**src/rtl/pipe_stage_reg_if.sv**
```systemverilog
// Valid/ready/data bundle for one side of a pipeline stage.
// The master drives valid and data; the slave drives ready.
interface pipe_stage_reg_if #(
    parameter int DATA_W = 64
);
    logic              valid;
    logic              ready;
    logic [DATA_W-1:0] data;

    modport master (output valid, output data, input ready);
    modport slave  (input valid, input data, output ready);
endinterface

```
**src/rtl/pipe_stage_reg.sv**
```systemverilog
// Pipeline stage register with valid/ready handshake, freeze/flush control,
// an optional two-entry skid buffer and a saturating back-pressure counter.
module pipe_stage_reg #(
    parameter int                DATA_W     = 64,
    parameter logic [DATA_W-1:0] RESET_DATA = {DATA_W{1'b0}},
    parameter int                SKID       = 1
) (
    input  logic                    clk,
    input  logic                    rst,
    input  logic                    i_freeze,
    input  logic                    i_flush,
    pipe_stage_reg_if.slave         i_in,
    pipe_stage_reg_if.master        o_out,
    output logic [1:0]              o_occupancy,
    output logic [15:0]             o_stall_cnt
);

    typedef enum logic [1:0] {
        EMPTY = 2'd0,
        ONE   = 2'd1,
        TWO   = 2'd2
    } state_t;

    state_t            r_state;
    state_t            w_state_next;
    logic [DATA_W-1:0] r_main_data;
    logic [DATA_W-1:0] w_main_next;
    logic [DATA_W-1:0] r_skid_data;
    logic [DATA_W-1:0] w_skid_next;
    logic [15:0]       r_stall_cnt;
    logic [15:0]       w_cnt_next;

    logic w_main_valid;
    logic w_skid_valid;
    logic w_in_ready;
    logic w_out_valid;
    logic w_accept;
    logic w_pop;

    // Entry valid bits are implied by the occupancy state.
    assign w_main_valid = (r_state != EMPTY);
    assign w_skid_valid = (r_state == TWO);
    assign w_out_valid  = w_main_valid && !i_freeze && !i_flush;

    generate
        if (SKID != 0) begin : g_skid
            // Registered-only ready: no path from out_ready to in_ready.
            assign w_in_ready = !w_skid_valid && !i_freeze && !i_flush && !rst;
        end else begin : g_noskid
            assign w_in_ready = (!w_main_valid || o_out.ready) && !i_freeze && !i_flush && !rst;
        end
    endgenerate

    assign w_accept = i_in.valid && w_in_ready;
    assign w_pop    = w_out_valid && o_out.ready;

    always_ff @(posedge clk or posedge rst) begin
        if (rst) begin
            r_state     <= EMPTY;
            r_main_data <= RESET_DATA;
            r_skid_data <= RESET_DATA;
            r_stall_cnt <= 16'd0;
        end else begin
            r_state     <= w_state_next;
            r_main_data <= w_main_next;
            r_skid_data <= w_skid_next;
            r_stall_cnt <= w_cnt_next;
        end
    end

    always_comb begin
        w_state_next = r_state;
        w_main_next  = r_main_data;
        w_skid_next  = r_skid_data;
        if (i_flush) begin
            w_state_next = EMPTY;
            w_main_next  = RESET_DATA;
            w_skid_next  = RESET_DATA;
        end else if (!i_freeze) begin
            case (r_state)
                EMPTY: begin
                    if (w_accept) begin
                        w_state_next = ONE;
                        w_main_next  = i_in.data;
                    end
                end
                ONE: begin
                    if (w_accept && w_pop) begin
                        w_main_next = i_in.data;
                    end else if (w_accept) begin
                        // Only reachable with the skid entry present.
                        if (SKID != 0) begin
                            w_state_next = TWO;
                            w_skid_next  = i_in.data;
                        end
                    end else if (w_pop) begin
                        w_state_next = EMPTY;
                    end
                end
                TWO: begin
                    if (w_pop) begin
                        w_state_next = ONE;
                        w_main_next  = r_skid_data;
                    end
                end
                default: begin
                    w_state_next = EMPTY;
                end
            endcase
        end
    end

    always_comb begin
        w_cnt_next = r_stall_cnt;
        if (w_main_valid && !o_out.ready && !i_freeze && !i_flush && (r_stall_cnt != 16'hFFFF)) begin
            w_cnt_next = r_stall_cnt + 16'd1;
        end
    end

    assign i_in.ready   = w_in_ready;
    assign o_out.valid  = w_out_valid;
    assign o_out.data   = r_main_data;
    assign o_occupancy  = r_state;
    assign o_stall_cnt  = r_stall_cnt;

endmodule

```
**src/flat_wrapper.sv**
```systemverilog
// flat-port wrapper written by rule: the top's interface ports become plain ports
module pipe_stage_reg_flat 
#(
    parameter int                DATA_W     = 64,
    parameter logic [DATA_W-1:0] RESET_DATA = {DATA_W{1'b0}},
    parameter int                SKID       = 1
)
  (clk, rst, i_freeze, i_flush, o_occupancy, o_stall_cnt, i_in_valid, i_in_data, i_in_ready, o_out_valid, o_out_data, o_out_ready);
  pipe_stage_reg_if #(.DATA_W(DATA_W)) i_in_i ();
  pipe_stage_reg_if #(.DATA_W(DATA_W)) o_out_i ();
  input  logic clk;
  input  logic rst;
  input  logic i_freeze;
  input  logic i_flush;
  output logic [1:0] o_occupancy;
  output logic [15:0] o_stall_cnt;
  input wire logic [$bits(i_in_i.valid)-1:0] i_in_valid;
  input wire logic [$bits(i_in_i.data)-1:0] i_in_data;
  output wire logic [$bits(i_in_i.ready)-1:0] i_in_ready;
  output wire logic [$bits(o_out_i.valid)-1:0] o_out_valid;
  output wire logic [$bits(o_out_i.data)-1:0] o_out_data;
  input wire logic [$bits(o_out_i.ready)-1:0] o_out_ready;
  assign i_in_i.valid = i_in_valid;
  assign i_in_i.data = i_in_data;
  assign i_in_ready = i_in_i.ready;
  assign o_out_valid = o_out_i.valid;
  assign o_out_data = o_out_i.data;
  assign o_out_i.ready = o_out_ready;
  pipe_stage_reg #(.DATA_W(DATA_W), .RESET_DATA(RESET_DATA), .SKID(SKID)) u_core (.clk(clk), .rst(rst), .i_freeze(i_freeze), .i_flush(i_flush), .i_in(i_in_i), .o_out(o_out_i), .o_occupancy(o_occupancy), .o_stall_cnt(o_stall_cnt));
endmodule
```
**config.mk**
```make
export PLATFORM = asap7
export DESIGN_NAME = pipe_stage_reg_flat
export DESIGN_NICKNAME = d
export VERILOG_FILES = /design/src/rtl/pipe_stage_reg_if.sv /design/src/rtl/pipe_stage_reg.sv /design/src/flat_wrapper.sv
export SDC_FILE = /design/constraint.sdc
export NUM_CORES = 1
export LEC_CHECK = 0
export BUFFER_PORTS_ARGS = -buffer_cell BUFx2_ASAP7_75t_R
export CAP_MARGIN = 20
export CORE_ASPECT_RATIO = 0.75
export CORE_MARGIN = 0.75
export CORE_UTILIZATION = 40
export CORNER = BC
export DETAILED_ROUTE_END_ITERATION = 8
export PLACE_DENSITY = 0.6
export SLEW_MARGIN = 20
export SYNTH_ARGS = -nofsm -noshare
export SYNTH_HDL_FRONTEND = slang
export SYNTH_SLANG_ARGS = --single-unit
```
**constraint.sdc**
```tcl
# times in ps, capacitances in fF
create_clock -name clk -period 440 [get_ports clk]
set_clock_uncertainty 5 [all_clocks]
set_input_delay 22 -clock clk [delete_from_list [all_inputs] [get_ports clk]]
set_output_delay 22 -clock clk [all_outputs]
set_load 5 [all_outputs]
```
# Word-level counts from Yosys, hierarchy flattened
# Index checks and enable logic that the tools add are counted.
[op_classes]
n_addsub = 1
eq_ne = 10
n_mux = 18
n_reduce_logical = 25
[ops]
columns = ["operator", "n"]
rows = [
  ["64-bit 2-to-1 mux", 9],
  ["64-bit one-hot mux with 3 select lines", 1],
  ["16-bit by 1-bit adder with 16-bit output, second input constant", 1],
  ["16-bit inequality test, second input constant", 1],
  ["2-bit 2-to-1 mux", 7],
  ["1-bit logical AND", 12],
  ["5-bit AND reduction", 2],
  ["3-bit by 2-bit inequality test with 1-bit output, second input constant", 2],
  ["3-bit inequality test, second input constant", 2],
  ["2-bit one-hot mux with 3 select lines", 1],
  ["2-bit nonzero test", 3],
  ["1-bit zero test", 5],
  ["4-bit by 2-bit inequality test with 1-bit output, second input constant", 1],
  ["4-bit AND reduction", 1],
  ["4-bit nonzero test", 1],
  ["2-bit by 1-bit equality test with 1-bit output, second input constant", 1],
  ["2-bit equality test, second input constant", 1],
  ["2-bit zero test", 1],
  ["2-bit by 1-bit inequality test with 1-bit output, second input constant", 1],
  ["2-bit inequality test, second input constant", 1],
]
[word_totals]
regBits = 146
input_bits = 70
out_inout_bits = 84

# Depth between registers and ports, before layout
# Gate-level depths: netlist of run 1.
[depth]
ltp_word = 11
ltp_mapped = 8

# Worst setup path after synthesis of run 1
# No wires, ideal clock.
[synth_timing]
path_kind = "reg-to-reg"
start = "reg u_core.r_stall_cnt[0] (netlist: u_core.o_stall_cnt[0])"
end = "reg u_core.r_stall_cnt[11] (netlist: u_core.o_stall_cnt[11])"
arrival_time_ps = 177.2
required_ps = 419.4
path_slack_ps = 242.2
stages_incl_launch_ff = 6
path_buffers = 0
path_cell_list = "DFFASRHQNx1 -> OR4x1 -> OR4x2 -> OR4x1 -> OR2x2 -> XNOR2x1"
[synth_between]
elab_chain_len = 2
word_cells_on_any_way = 3
classes_between = "add/sub: 1; eq/ne: 1; reduce/logical: 1"
[synth_rtl]
columns = ["item", "line_no", "source"]
rows = [
  ["start: declaration", "pipe_stage_reg.sv:30", "logic [15:0] r_stall_cnt;"],
  ["start signal: assignment", "pipe_stage_reg.sv:67", "r_stall_cnt <= w_cnt_next;"],
  ["parallel branches: the longest is 2 deep, another holds 16-bit by 1-bit adder with 16-bit output", "-", ""],
]
# Parallel ways; which one is timed is not known.
# A chain may end at the register's enable or synchronous reset.

# Worst setup path after layout of run 1
[layout_timing]
start = "reg u_core.r_state[0] (netlist: u_core.o_occupancy[0])"
end = "out i_in_ready"
[layout_between]
elab_chain_len = 5
[layout_rtl]
columns = ["item", "line_no", "source"]
rows = [
  ["start: declaration", "pipe_stage_reg.sv:24", "state_t r_state;"],
  ["start signal: assignment", "pipe_stage_reg.sv:64", "r_state <= w_state_next;"],
  ["2-bit equality test", "pipe_stage_reg.sv:42", "assign w_skid_valid = (r_state == TWO);"],
  ["1-bit zero test", "pipe_stage_reg.sv:48", "assign w_in_ready = !w_skid_valid && !i_freeze && !i_flush && !rst;"],
  ["1-bit logical AND (3 in series)", "pipe_stage_reg.sv:48", ""],
  ["end: declaration", "flat_wrapper.sv:19", "output wire logic [$bits(i_in_i.ready)-1:0] i_in_ready;"],
]
# No other way between the ends.

==> results of run 1 <==
## what timing repair did
action / 4_1_cts / 5_1_grt
hold endpoints to repair: 91 / 2
hold buffers: 192 / 2
endpoints found under the setup margin: 0 / 0
setup buffers: 0 / 0
## worst paths after layout
kind | start | end | cells past startpoint
max in group asynchronous | rst | u_core.o_out.data[29]$_DFFE_PP0P_ | 6
setup / recovery | u_core.o_occupancy[0]$_DFFE_PP0P_ | i_in_ready | 4
hold reg to reg | u_core.r_skid_data[52]$_DFFE_PP0P_ | u_core.r_skid_data[52]$_DFFE_PP0P_ | 1
hold / removal | rst | u_core.r_skid_data[50]$_DFFE_PP0P_ | 5
min in group clk | i_in_data[26] | u_core.r_skid_data[26]$_DFFE_PP0P_ | 6
setup reg to reg | u_core.o_occupancy[0]$_DFFE_PP0P_ | u_core.o_out.data[62]$_DFFE_PP0P_ | 5
## kinds of logic (layout without fill, tap and decap cells)
kind of cell,count (synthesis),in the layout,synth area share
AO/OA/AOI/OAI,332,332,0.309
buffers and inverters,221,547,0.111
flip-flops,146,146,0.478
AND/OR/NAND/NOR,103,103,0.0823
XOR/XNOR,13,13,0.0181
other,1,146,0.000378
## metrics by stage
stage | setup WS (ps) | std cells | power, mW
after floorplan | 140 | 961 | 0.639
after global placement | 136 | 1166 | 0.692
after detailed placement | 136 | 1169 | 0.696
after CTS | 70.2 | 1393 | 1.21
after global routing | 53.3 | 1395 | 1.25
final | 65.4 | 1395 | 1.21
## state kept, by name, summed over array words and instances (netlist names)
register	flops
u_core.r_skid_data	64
u_core.o_stall_cnt	16
u_core.o_out.data	64
u_core.o_occupancy	2
## final cells by class
type                    count  area [um^2]
clock buffers              22         4.10
inverters                 151         6.66
multi-input cells         448         47.5
tie cells                 146         6.39
repair buffers            364         27.6
clock inverters            10        0.889
fillers                  1592          134
well taps                 108         3.15
flip-flops and latches    146         55.3
## layout by cell type, fill, tap and decap left out, types with 5 or more instances in the layout
cell	n
OR3x1_ASAP7_75t_R	71
BUFx3_ASAP7_75t_R	9
INVx1_ASAP7_75t_R	148
BUFx2_ASAP7_75t_R	349
BUFx6f_ASAP7_75t_R	6
DFFASRHQNx1_ASAP7_75t_R	146
AO21x2_ASAP7_75t_R	62
XNOR2x2_ASAP7_75t_R	12
AO21x1_ASAP7_75t_R	72
OA211x2_ASAP7_75t_R	66
BUFx10_ASAP7_75t_R	16
INVx4_ASAP7_75t_R	5
OR4x1_ASAP7_75t_R	8
OAI21x1_ASAP7_75t_R	127
TIEHIx1_ASAP7_75t_R	146
## routing by layer
layer / GRT usage / vias up / wire, um
M1: - / 3504 / -
M2: 0.259 / 5272 / 1200
M3: 0.193 / 600 / 1300
M4: 0.0277 / 96 / 259
M5: 0.0169 / 0 / 55
M6: 0 / 0 / 0
M7: 0 / - / 0
## worst max-delay path: cells and delay by family, from the launching register on
| family | cells | cell delay [ps] |
|---|---|---|
| AND/OR/NAND/NOR | 2 | 105 |
| flip-flops | 1 | 88 |
| buffers and inverters | 2 | 69 |
## power breakdown
group / switching, mW / internal, mW / total [mW]
Combinational: 0.164 / 0.131 / 0.295
Sequential: 0.0285 / 0.401 / 0.429
Clock: 0.217 / 0.270 / 0.486
Total: 0.409 / 0.801 / 1.21
==> flow_summary.html, run 1 <==
<table>
<tr><th>Metric</th><th>Value</th></tr>
<tr><th colspan="2">Route</th></tr>
<tr><td>Wirelength per Cell</td><td>between 2 and 2.5 um</td></tr>
<tr><td>Remaining DRCs</td><td>0</td></tr>
<tr><td>Drt total wl</td><td>2810 um</td></tr>
<tr><td>Count of vias placed by the detailed router</td><td>between 9000 and 10000</td></tr>
<tr><td>Remaining antenna violation count</td><td>0</td></tr>
<tr><td>Initial drt markers</td><td>between 200 and 250</td></tr>
<tr><td>Detailed-route vias per instance</td><td>approximately 6.8</td></tr>
<tr><td>First-pass detailed-route iteration total</td><td>3</td></tr>
<tr><th colspan="2">Place</th></tr>
<tr><td>Placed wire-length estimate</td><td>1710 um</td></tr>
<tr><td>Placed standard-cell area</td><td>between 100 and 150 um^2</td></tr>
<tr><td>Placer Congestion</td><td>around 0.53</td></tr>
<tr><td>Count of buffers from port buffering</td><td>~150</td></tr>
<tr><th colspan="2">Logic synthesis</th></tr>
<tr><td>Top cells by count, synth</td><td>150 x INVx1_ASAP7_75t_R, 146 x DFFASRHQNx1_ASAP7_75t_R, 127 x OAI21x1_ASAP7_75t_R</td></tr>
<tr><td>Predominant post-synthesis flop cell</td><td>DFFASRHQNx1_ASAP7_75t_R</td></tr>
<tr><td>Synthesized netlist cell count</td><td>816</td></tr>
<tr><td>Dominant cells by area after synthesis</td><td>DFFASRHQNx1_ASAP7_75t_R 48%, OAI21x1_ASAP7_75t_R 13%, OA211x2_ASAP7_75t_R 6.7%</td></tr>
<tr><td>Post-synthesis register bit count</td><td>roughly 150</td></tr>
<tr><td>Syn. warnings</td><td>1</td></tr>
<tr><td>Area share of the largest cell type after synthesis</td><td>0.478</td></tr>
<tr><td>Fraction of synthesis flops using an asynchronous set or reset pin</td><td>1.00</td></tr>
<tr><td>Number of distinct library cell variants in the gate-level netlist after synthesis</td><td>31</td></tr>
<tr><td>Top-count cell post-synth</td><td>INVx1_ASAP7_75t_R</td></tr>
<tr><td>Sequential share of the synthesized area</td><td>0.478</td></tr>
<tr><td>Cell area after synthesis</td><td>116 um^2</td></tr>
<tr><td>Top cell type by total area after synthesis</td><td>DFFASRHQNx1_ASAP7_75t_R</td></tr>
<tr><td>Post-synthesis average cell area</td><td>0.142 um^2</td></tr>
<tr><th colspan="2">Timing</th></tr>
<tr><td>Max Freq</td><td>between 2000 and 3000 MHz</td></tr>
<tr><td>Slew margin rel.</td><td>0.422</td></tr>
<tr><td>Unrepaired setup endpoints after global routing</td><td>false</td></tr>
<tr><td>Worst slew pin tran</td><td>around 190 ps</td></tr>
<tr><td>Shortest period the worst path allows</td><td>roughly 370 ps</td></tr>
<tr><td>Final number of hold-violating endpoints</td><td>0</td></tr>
<tr><td>Setup-failing EPs final</td><td>0</td></tr>
<tr><td>Sum of negative setup slack</td><td>0 ps</td></tr>
<tr><td>Number of pins exceeding their max-slew limit in the final report</td><td>0</td></tr>
<tr><td>Post-route fraction of the period consumed by the critical path</td><td>0.851</td></tr>
<tr><td>Hold Worst Slack</td><td>just under 0.6 ps</td></tr>
<tr><th colspan="2">Global route</th></tr>
<tr><td>Number of global-route vias before repair</td><td>roughly 8800</td></tr>
<tr><td>Congestion Overflow GR</td><td>0</td></tr>
<tr><td>Maximum number of pins on one net before global-route repair</td><td>between 60 and 70</td></tr>
<tr><td>Wire length of the first global-routing pass</td><td>about 4500 um</td></tr>
<tr><td>Tot GR Track Use</td><td>0.101</td></tr>
<tr><th colspan="2">Critical path</th></tr>
<tr><td>Setup slack, reg-to-reg</td><td>130 ps</td></tr>
<tr><td>Nature of the critical path endpoint</td><td>output port</td></tr>
<tr><td>Critical Setup Path Class</td><td>reg2out</td></tr>
<tr><td>Critical Path Max Stage Delay</td><td>88 ps</td></tr>
<tr><td>Worst path required time</td><td>413 ps</td></tr>
<tr><td>Crit-path cells</td><td>NAND2x2 &gt; BUFx3 &gt; AND2x2 &gt; BUFx2</td></tr>
<tr><td>Worst-path maximum fanout</td><td>26</td></tr>
<tr><td>Arrival time of the worst setup path</td><td>~350 ps</td></tr>
<tr><td>Critical path startpoint category</td><td>flop</td></tr>
<tr><td>Slowest-stage cell, CP</td><td>DFFASRHQNx1_ASAP7_75t_R</td></tr>
<tr><th colspan="2">Clock tree</th></tr>
<tr><td>CTS H-tree depth</td><td>4</td></tr>
<tr><td>Post-cts sizing count</td><td>0</td></tr>
<tr><td>Master cell of the clock root buffer</td><td>BUFx4_ASAP7_75t_R</td></tr>
<tr><td>Register clock-pin slew on the reported worst setup and hold paths</td><td>14 ps</td></tr>
<tr><td>CTS tree</td><td>done</td></tr>
<tr><td>Clock buffer depth</td><td>2</td></tr>
<tr><td>Latest clock arrival within the worst-skew pair</td><td>around 63 ps</td></tr>
<tr><td>Inserted Clock Buffers</td><td>17</td></tr>
<tr><td>Clock sink count</td><td>146</td></tr>
<tr><th colspan="2">Cells and area</th></tr>
<tr><td>Final cell area excluding filler cells</td><td>between 150 and 200 um^2</td></tr>
<tr><td>Final layout net count</td><td>about 1300</td></tr>
<tr><td># diodes</td><td>0</td></tr>
<tr><td>Final core utilization</td><td>0.531</td></tr>
<tr><td>Ratio of cells with drive above 1 in the final layout</td><td>0.431</td></tr>
<tr><td>Synth-to-layout area growth</td><td>31.1%</td></tr>
<tr><th colspan="2">Floorplan</th></tr>
<tr><td>Die Span Y</td><td>~16 um</td></tr>
<tr><td>Num ports</td><td>154</td></tr>
<tr><td>Die area</td><td>approximately 340 um^2</td></tr>
<tr><td>Horizontal extent of the die</td><td>roughly 21 um</td></tr>
<tr><td>Number of rows created at floorplan</td><td>between 50 and 60</td></tr>
<tr><td>Initial core utilization</td><td>0.405</td></tr>
<tr><td>Area of the core region</td><td>between 200 and 300 um^2</td></tr>
<tr><th colspan="2">Power and ir drop</th></tr>
<tr><td>Peak supply drop</td><td>a little under 3 mV</td></tr>
<tr><td>Pwr per Cell Area</td><td>7980 mW/mm^2</td></tr>
<tr><td>Leak Pwr</td><td>about 70 nW</td></tr>
<tr><th colspan="2">Status</th></tr>
<tr><td>Status</td><td>finished clean</td></tr>
<tr><th colspan="2">Worst hold path</th></tr>
<tr><td>Type of the tightest min-delay check</td><td>in2async</td></tr>
<tr><th colspan="2">Flow run</th></tr>
<tr><td>Max-Cap Viols</td><td>0</td></tr>
</table>
No activity file was read; power rests on OpenSTA's default activity.
==> run 2, diff against run 1 <==
--- a/config.mk
+++ b/config.mk
@@ -13,6 +13,7 @@
 export CORNER = BC
 export DETAILED_ROUTE_END_ITERATION = 8
 export PLACE_DENSITY = 0.6
+export RECOVER_POWER = 100
 export SLEW_MARGIN = 20
 export SYNTH_ARGS = -nofsm -noshare
 export SYNTH_HDL_FRONTEND = slang
==> flow_summary.html, run 2 (synthesis gave the netlist of run 1 again) <==
<table>
<tr><th>Metric</th><th>Value</th></tr>
<tr><th colspan="2">Status</th></tr>
<tr><td>Status</td><td>finished clean</td></tr>
<tr><th colspan="2">Route</th></tr>
<tr><td>Drt total wl</td><td>2810 um (+0.14%)</td></tr>
<tr><td>Total M4 wirelength after detailed routing</td><td>245 um (-5.4%)</td></tr>
<tr><td>Remaining DRCs</td><td>0 (unchanged)</td></tr>
<tr><td>Count of vias placed by the detailed router</td><td>9432 (-0.42%)</td></tr>
<tr><td>Detailed-route vias per instance</td><td>6.76 (-0.42%)</td></tr>
<tr><td>First-pass detailed-route iteration total</td><td>4 (+1)</td></tr>
<tr><td>Routed length on M3</td><td>1300 um (+0.46%)</td></tr>
<tr><td>Wirelength per Cell</td><td>2.02 um (+0.14%)</td></tr>
<tr><td>M2 layer wirelength in the final routing</td><td>1210 um (+0.92%)</td></tr>
<tr><td>Initial drt markers</td><td>227 (+2.3%)</td></tr>
<tr><td>Remaining antenna violation count</td><td>0 (unchanged)</td></tr>
<tr><th colspan="2">Floorplan</th></tr>
<tr><td>Num ports</td><td>154 (unchanged)</td></tr>
<tr><td>Die area</td><td>343 um^2 (unchanged)</td></tr>
<tr><td>Area of the core region</td><td>286 um^2 (unchanged)</td></tr>
<tr><td>Initial core utilization</td><td>0.405 (unchanged)</td></tr>
<tr><td>Die Span Y</td><td>16.2 um (unchanged)</td></tr>
<tr><td>Number of rows created at floorplan</td><td>54 (unchanged)</td></tr>
<tr><td>Horizontal extent of the die</td><td>21.1 um (unchanged)</td></tr>
<tr><th colspan="2">Global route</th></tr>
<tr><td>Tot GR Track Use</td><td>0.101 (unchanged)</td></tr>
<tr><td>Congestion Overflow GR</td><td>0 (unchanged)</td></tr>
<tr><td>Number of global-route vias before repair</td><td>8778 (unchanged)</td></tr>
<tr><td>Routing usage on M4</td><td>0.0277 (unchanged)</td></tr>
<tr><td>M3 Usage GRT</td><td>0.193 (unchanged)</td></tr>
<tr><td>M2 global-route usage</td><td>0.259 (unchanged)</td></tr>
<tr><td>Layer with the highest usage</td><td>M2</td></tr>
<tr><td>Maximum number of pins on one net before global-route repair</td><td>65 (unchanged)</td></tr>
<tr><td>Wire length of the first global-routing pass</td><td>4470 um (unchanged)</td></tr>
<tr><th colspan="2">Cells and area</th></tr>
<tr><td>Final layout net count</td><td>1344 (unchanged)</td></tr>
<tr><td># diodes</td><td>0 (unchanged)</td></tr>
<tr><td>FF/Latch Area</td><td>55.3 um^2 (unchanged)</td></tr>
<tr><td>Non-filler cells in the finished layout</td><td>1395 (unchanged)</td></tr>
<tr><td>Final core utilization</td><td>0.528 (-0.00275)</td></tr>
<tr><td>Commonest non-fill, non-tap cell in the layout</td><td>BUFx2_ASAP7_75t_R</td></tr>
<tr><td>Area of combinational cells with multiple inputs</td><td>47.5 um^2 (about the same)</td></tr>
<tr><td>Ratio of cells with drive above 1 in the final layout</td><td>0.428 (-0.00311)</td></tr>
<tr><td>Filler cell count</td><td>1601 (+0.57%)</td></tr>
<tr><td>Commonest non-fill, non-tap cells in the layout</td><td>358 x BUFx2_ASAP7_75t_R, 150 x INVx1_ASAP7_75t_R, 146 x DFFASRHQNx1_ASAP7_75t_R, 146 x TIEHIx1_ASAP7_75t_R, 127 x OAI21x1_ASAP7_75t_R</td></tr>
<tr><td>Synth-to-layout area growth</td><td>30.4%</td></tr>
<tr><th colspan="2">Timing</th></tr>
<tr><td>Unrepaired setup endpoints after global routing</td><td>false</td></tr>
<tr><td>Worst slew pin tran</td><td>243 ps (+57.5 ps)</td></tr>
<tr><td>Post-route fraction of the period consumed by the critical path</td><td>0.879 (+0.0274)</td></tr>
<tr><td>Worst setup margin</td><td>53.3 ps (-12.1 ps)</td></tr>
<tr><td>Slew margin rel.</td><td>0.242 (-0.180)</td></tr>
<tr><td>Sum of negative setup slack</td><td>0 ps (unchanged)</td></tr>
<tr><td>Shortest period the worst path allows</td><td>387 ps (+12.1 ps)</td></tr>
<tr><td>Number of pins exceeding their max-slew limit in the final report</td><td>0 (unchanged)</td></tr>
<tr><td>Final number of hold-violating endpoints</td><td>0 (unchanged)</td></tr>
<tr><td>Max Freq</td><td>2590 MHz (-3.1%)</td></tr>
<tr><td>Setup-failing EPs final</td><td>0 (unchanged)</td></tr>
<tr><th colspan="2">Power and ir drop</th></tr>
<tr><td>Internal Dissipation</td><td>799 uW (-0.27%)</td></tr>
<tr><td>Fraction of power spent switching nets</td><td>0.338 (about the same)</td></tr>
<tr><td>Peak supply drop</td><td>2.87 mV (-0.60%)</td></tr>
<tr><td>Total net switching power</td><td>408 uW (-0.29%)</td></tr>
<tr><td>Clk network pwr share</td><td>0.402 (about the same)</td></tr>
<tr><td>Comb pwr share</td><td>0.242 (-0.002)</td></tr>
<tr><td>Pwr per Cell Area</td><td>8000 mW/mm^2 (+0.24%)</td></tr>
<tr><td>Leak Pwr</td><td>70.2 nW (-1.4%)</td></tr>
<tr><td>Fraction of power consumed by sequential logic</td><td>0.356 (about the same)</td></tr>
<tr><th colspan="2">Clock tree</th></tr>
<tr><td>Number of setup buffers added after CTS</td><td>0 (unchanged)</td></tr>
<tr><td>Inserted Clock Buffers</td><td>17 (unchanged)</td></tr>
<tr><td>Master cell of the clock root buffer</td><td>BUFx4_ASAP7_75t_R</td></tr>
<tr><td>Clock sink count</td><td>146 (unchanged)</td></tr>
<tr><td>Clock buffer depth</td><td>2 (unchanged)</td></tr>
<tr><td>CTS H-tree depth</td><td>4 (unchanged)</td></tr>
<tr><td>Latest clock arrival within the worst-skew pair</td><td>63 ps (about the same)</td></tr>
<tr><td>CTS tree</td><td>done</td></tr>
<tr><td>Register clock-pin slew on the reported worst setup and hold paths</td><td>12 ps (-2 ps)</td></tr>
<tr><th colspan="2">Place</th></tr>
<tr><td>Placer Congestion</td><td>0.533 (unchanged)</td></tr>
<tr><td>Placed wire-length estimate</td><td>1710 um (unchanged)</td></tr>
<tr><td>Worst setup timing slack at the placement stage</td><td>136 ps (unchanged)</td></tr>
<tr><td>Count of buffers from port buffering</td><td>153 (unchanged)</td></tr>
<tr><td>Number of cells after detailed placement</td><td>1169 (unchanged)</td></tr>
<tr><th colspan="2">Flow run</th></tr>
<tr><td>Max-Cap Viols</td><td>0 (unchanged)</td></tr>
<tr><th colspan="2">Critical path</th></tr>
<tr><td>Capture instance of the worst register-to-register path</td><td>u_core.r_skid_data[38]$_DFFE_PP0P_</td></tr>
<tr><td>Crit-path cells</td><td>NAND2x2 &gt; BUFx2 &gt; AND2x2 &gt; BUFx2</td></tr>
<tr><td>Arrival time of the worst setup path</td><td>360 ps (+12 ps)</td></tr>
<tr><td>CP most frequent cell</td><td>BUFx2_ASAP7_75t_R</td></tr>
<tr><td>Nature of the critical path endpoint</td><td>output port</td></tr>
<tr><td>Kind of cell adding the most delay to the critical path</td><td>simple AND/OR/NAND/NOR gates</td></tr>
<tr><td>Reg-to-reg critical path startpoint</td><td>u_core.o_occupancy[0]$_DFFE_PP0P_</td></tr>
<tr><td>Critical Path Max Stage Delay</td><td>88 ps (about the same)</td></tr>
<tr><td>Setup slack, reg-to-reg</td><td>91 ps (-39 ps)</td></tr>
<tr><td>Worst-path maximum fanout</td><td>26 (unchanged)</td></tr>
<tr><td>Slowest-stage cell, CP</td><td>DFFASRHQNx1_ASAP7_75t_R</td></tr>
<tr><td>Combined buffer and inverter count along the critical path</td><td>2 (unchanged)</td></tr>
<tr><td>Critical path startpoint category</td><td>flop</td></tr>
<tr><td>Worst path required time</td><td>413 ps (about the same)</td></tr>
<tr><td>Worst-case reg-to-reg path depth</td><td>4 (-1)</td></tr>
<tr><td>Critical Setup Path Class</td><td>reg2out</td></tr>
<tr><th colspan="2">Worst hold path</th></tr>
<tr><td>Type of the tightest min-delay check</td><td>in2reg</td></tr>
<tr><td>Hold Startpoint</td><td>i_in_data[26]</td></tr>
<tr><td>Worst Hold Path Cells</td><td>6</td></tr>
<tr><td>Worst hold path endpoint</td><td>u_core.r_skid_data[26]$_DFFE_PP0P_</td></tr>
</table>
run 2: cell types whose count changed in the layout (fill, tap and decap cells not counted), moves of 2 or more:
cell,previous run,this run
BUFx2_ASAP7_75t_R,349,358
BUFx3_ASAP7_75t_R,9,4
BUFx16f_ASAP7_75t_R,2,0
BUFx6f_ASAP7_75t_R,6,4
INVx1_ASAP7_75t_R,148,150
run 2: metal layers:
metal | part of all wire | vias to the layer above
M1 | - | 3504
M5 | 0.020 | 0
M4 | 0.087 | 90
M6 | 0 | 0
M3 | 0.46 | 566
M7 | 0 | -
M2 | 0.43 | 5272
run 2: worst max-delay path by stage:
| stage | from | end | slack, ps | cells past startpoint |
|---|---|---|---|---|
| 2_1_floorplan | rst | u_core.o_occupancy[0]$_DFFE_PP0P_ | 140 | 1 |
| 3_3_place_gp | u_core.o_occupancy[0]$_DFFE_PP0P_ | i_in_ready | 136 | 4 |
| 3_5_place_dp | u_core.o_occupancy[0]$_DFFE_PP0P_ | u_core.o_out.data[37]$_DFFE_PP0P_ | 136 | 4 |
| 4_1_cts | u_core.o_occupancy[0]$_DFFE_PP0P_ | i_in_ready | 70 | 4 |
| 5_1_grt | u_core.o_occupancy[0]$_DFFE_PP0P_ | i_in_ready | 37 | 4 |
| 6_report | u_core.o_occupancy[0]$_DFFE_PP0P_ | i_in_ready | 53 | 4 |
run 2: final cells by class:
cell class                      instances  area share
Clock buffer                           22      0.0272
Clock inverter                         10     0.00590
Inverter                              151      0.0439
Multi-Input combinational cell        448       0.315
Sequential cell                       146       0.367
Tap cell                              108      0.0209
Tie cell                              146      0.0423
Timing Repair Buffer                  364       0.178
run 2: tightest hold or removal path: cells and delay by family:
| kind | cells | cell delay (ps) |
|---|---|---|
| and+or+nand+nor | 1 | 12 |
| buffers and inverters | 4 | 41 |
| AOI/OAI and AO/OA | 1 | 6 |
run 2: through the flow:
step / total power, mW / area (um^2) / hold slack [ps]
after floorplan: 0.639 / 122 / 28.2
after global placement: 0.692 / 132 / 34.9
after CTS: 1.21 / 151 / 0.0534
after detailed placement: 0.696 / 132 / 35.3
after global routing: 1.24 / 151 / 0.341
final: 1.21 / 151 / 0.801
run 2: power by group through the flow:
stage / logic (mW) / clock network (mW) / registers, mW
2_1_floorplan: 0.203 / 0 / 0.436
3_3_place_gp: 0.255 / 0 / 0.437
3_5_place_dp: 0.259 / 0 / 0.437
4_1_cts: 0.295 / 0.490 / 0.429
5_1_grt: 0.307 / 0.506 / 0.431
6_report: 0.292 / 0.485 / 0.429
run 2: what timing repair did:
item                      CTS  global route
hold buffers              192             2
hold endpoints to repair   91             2
resized for setup           0             0
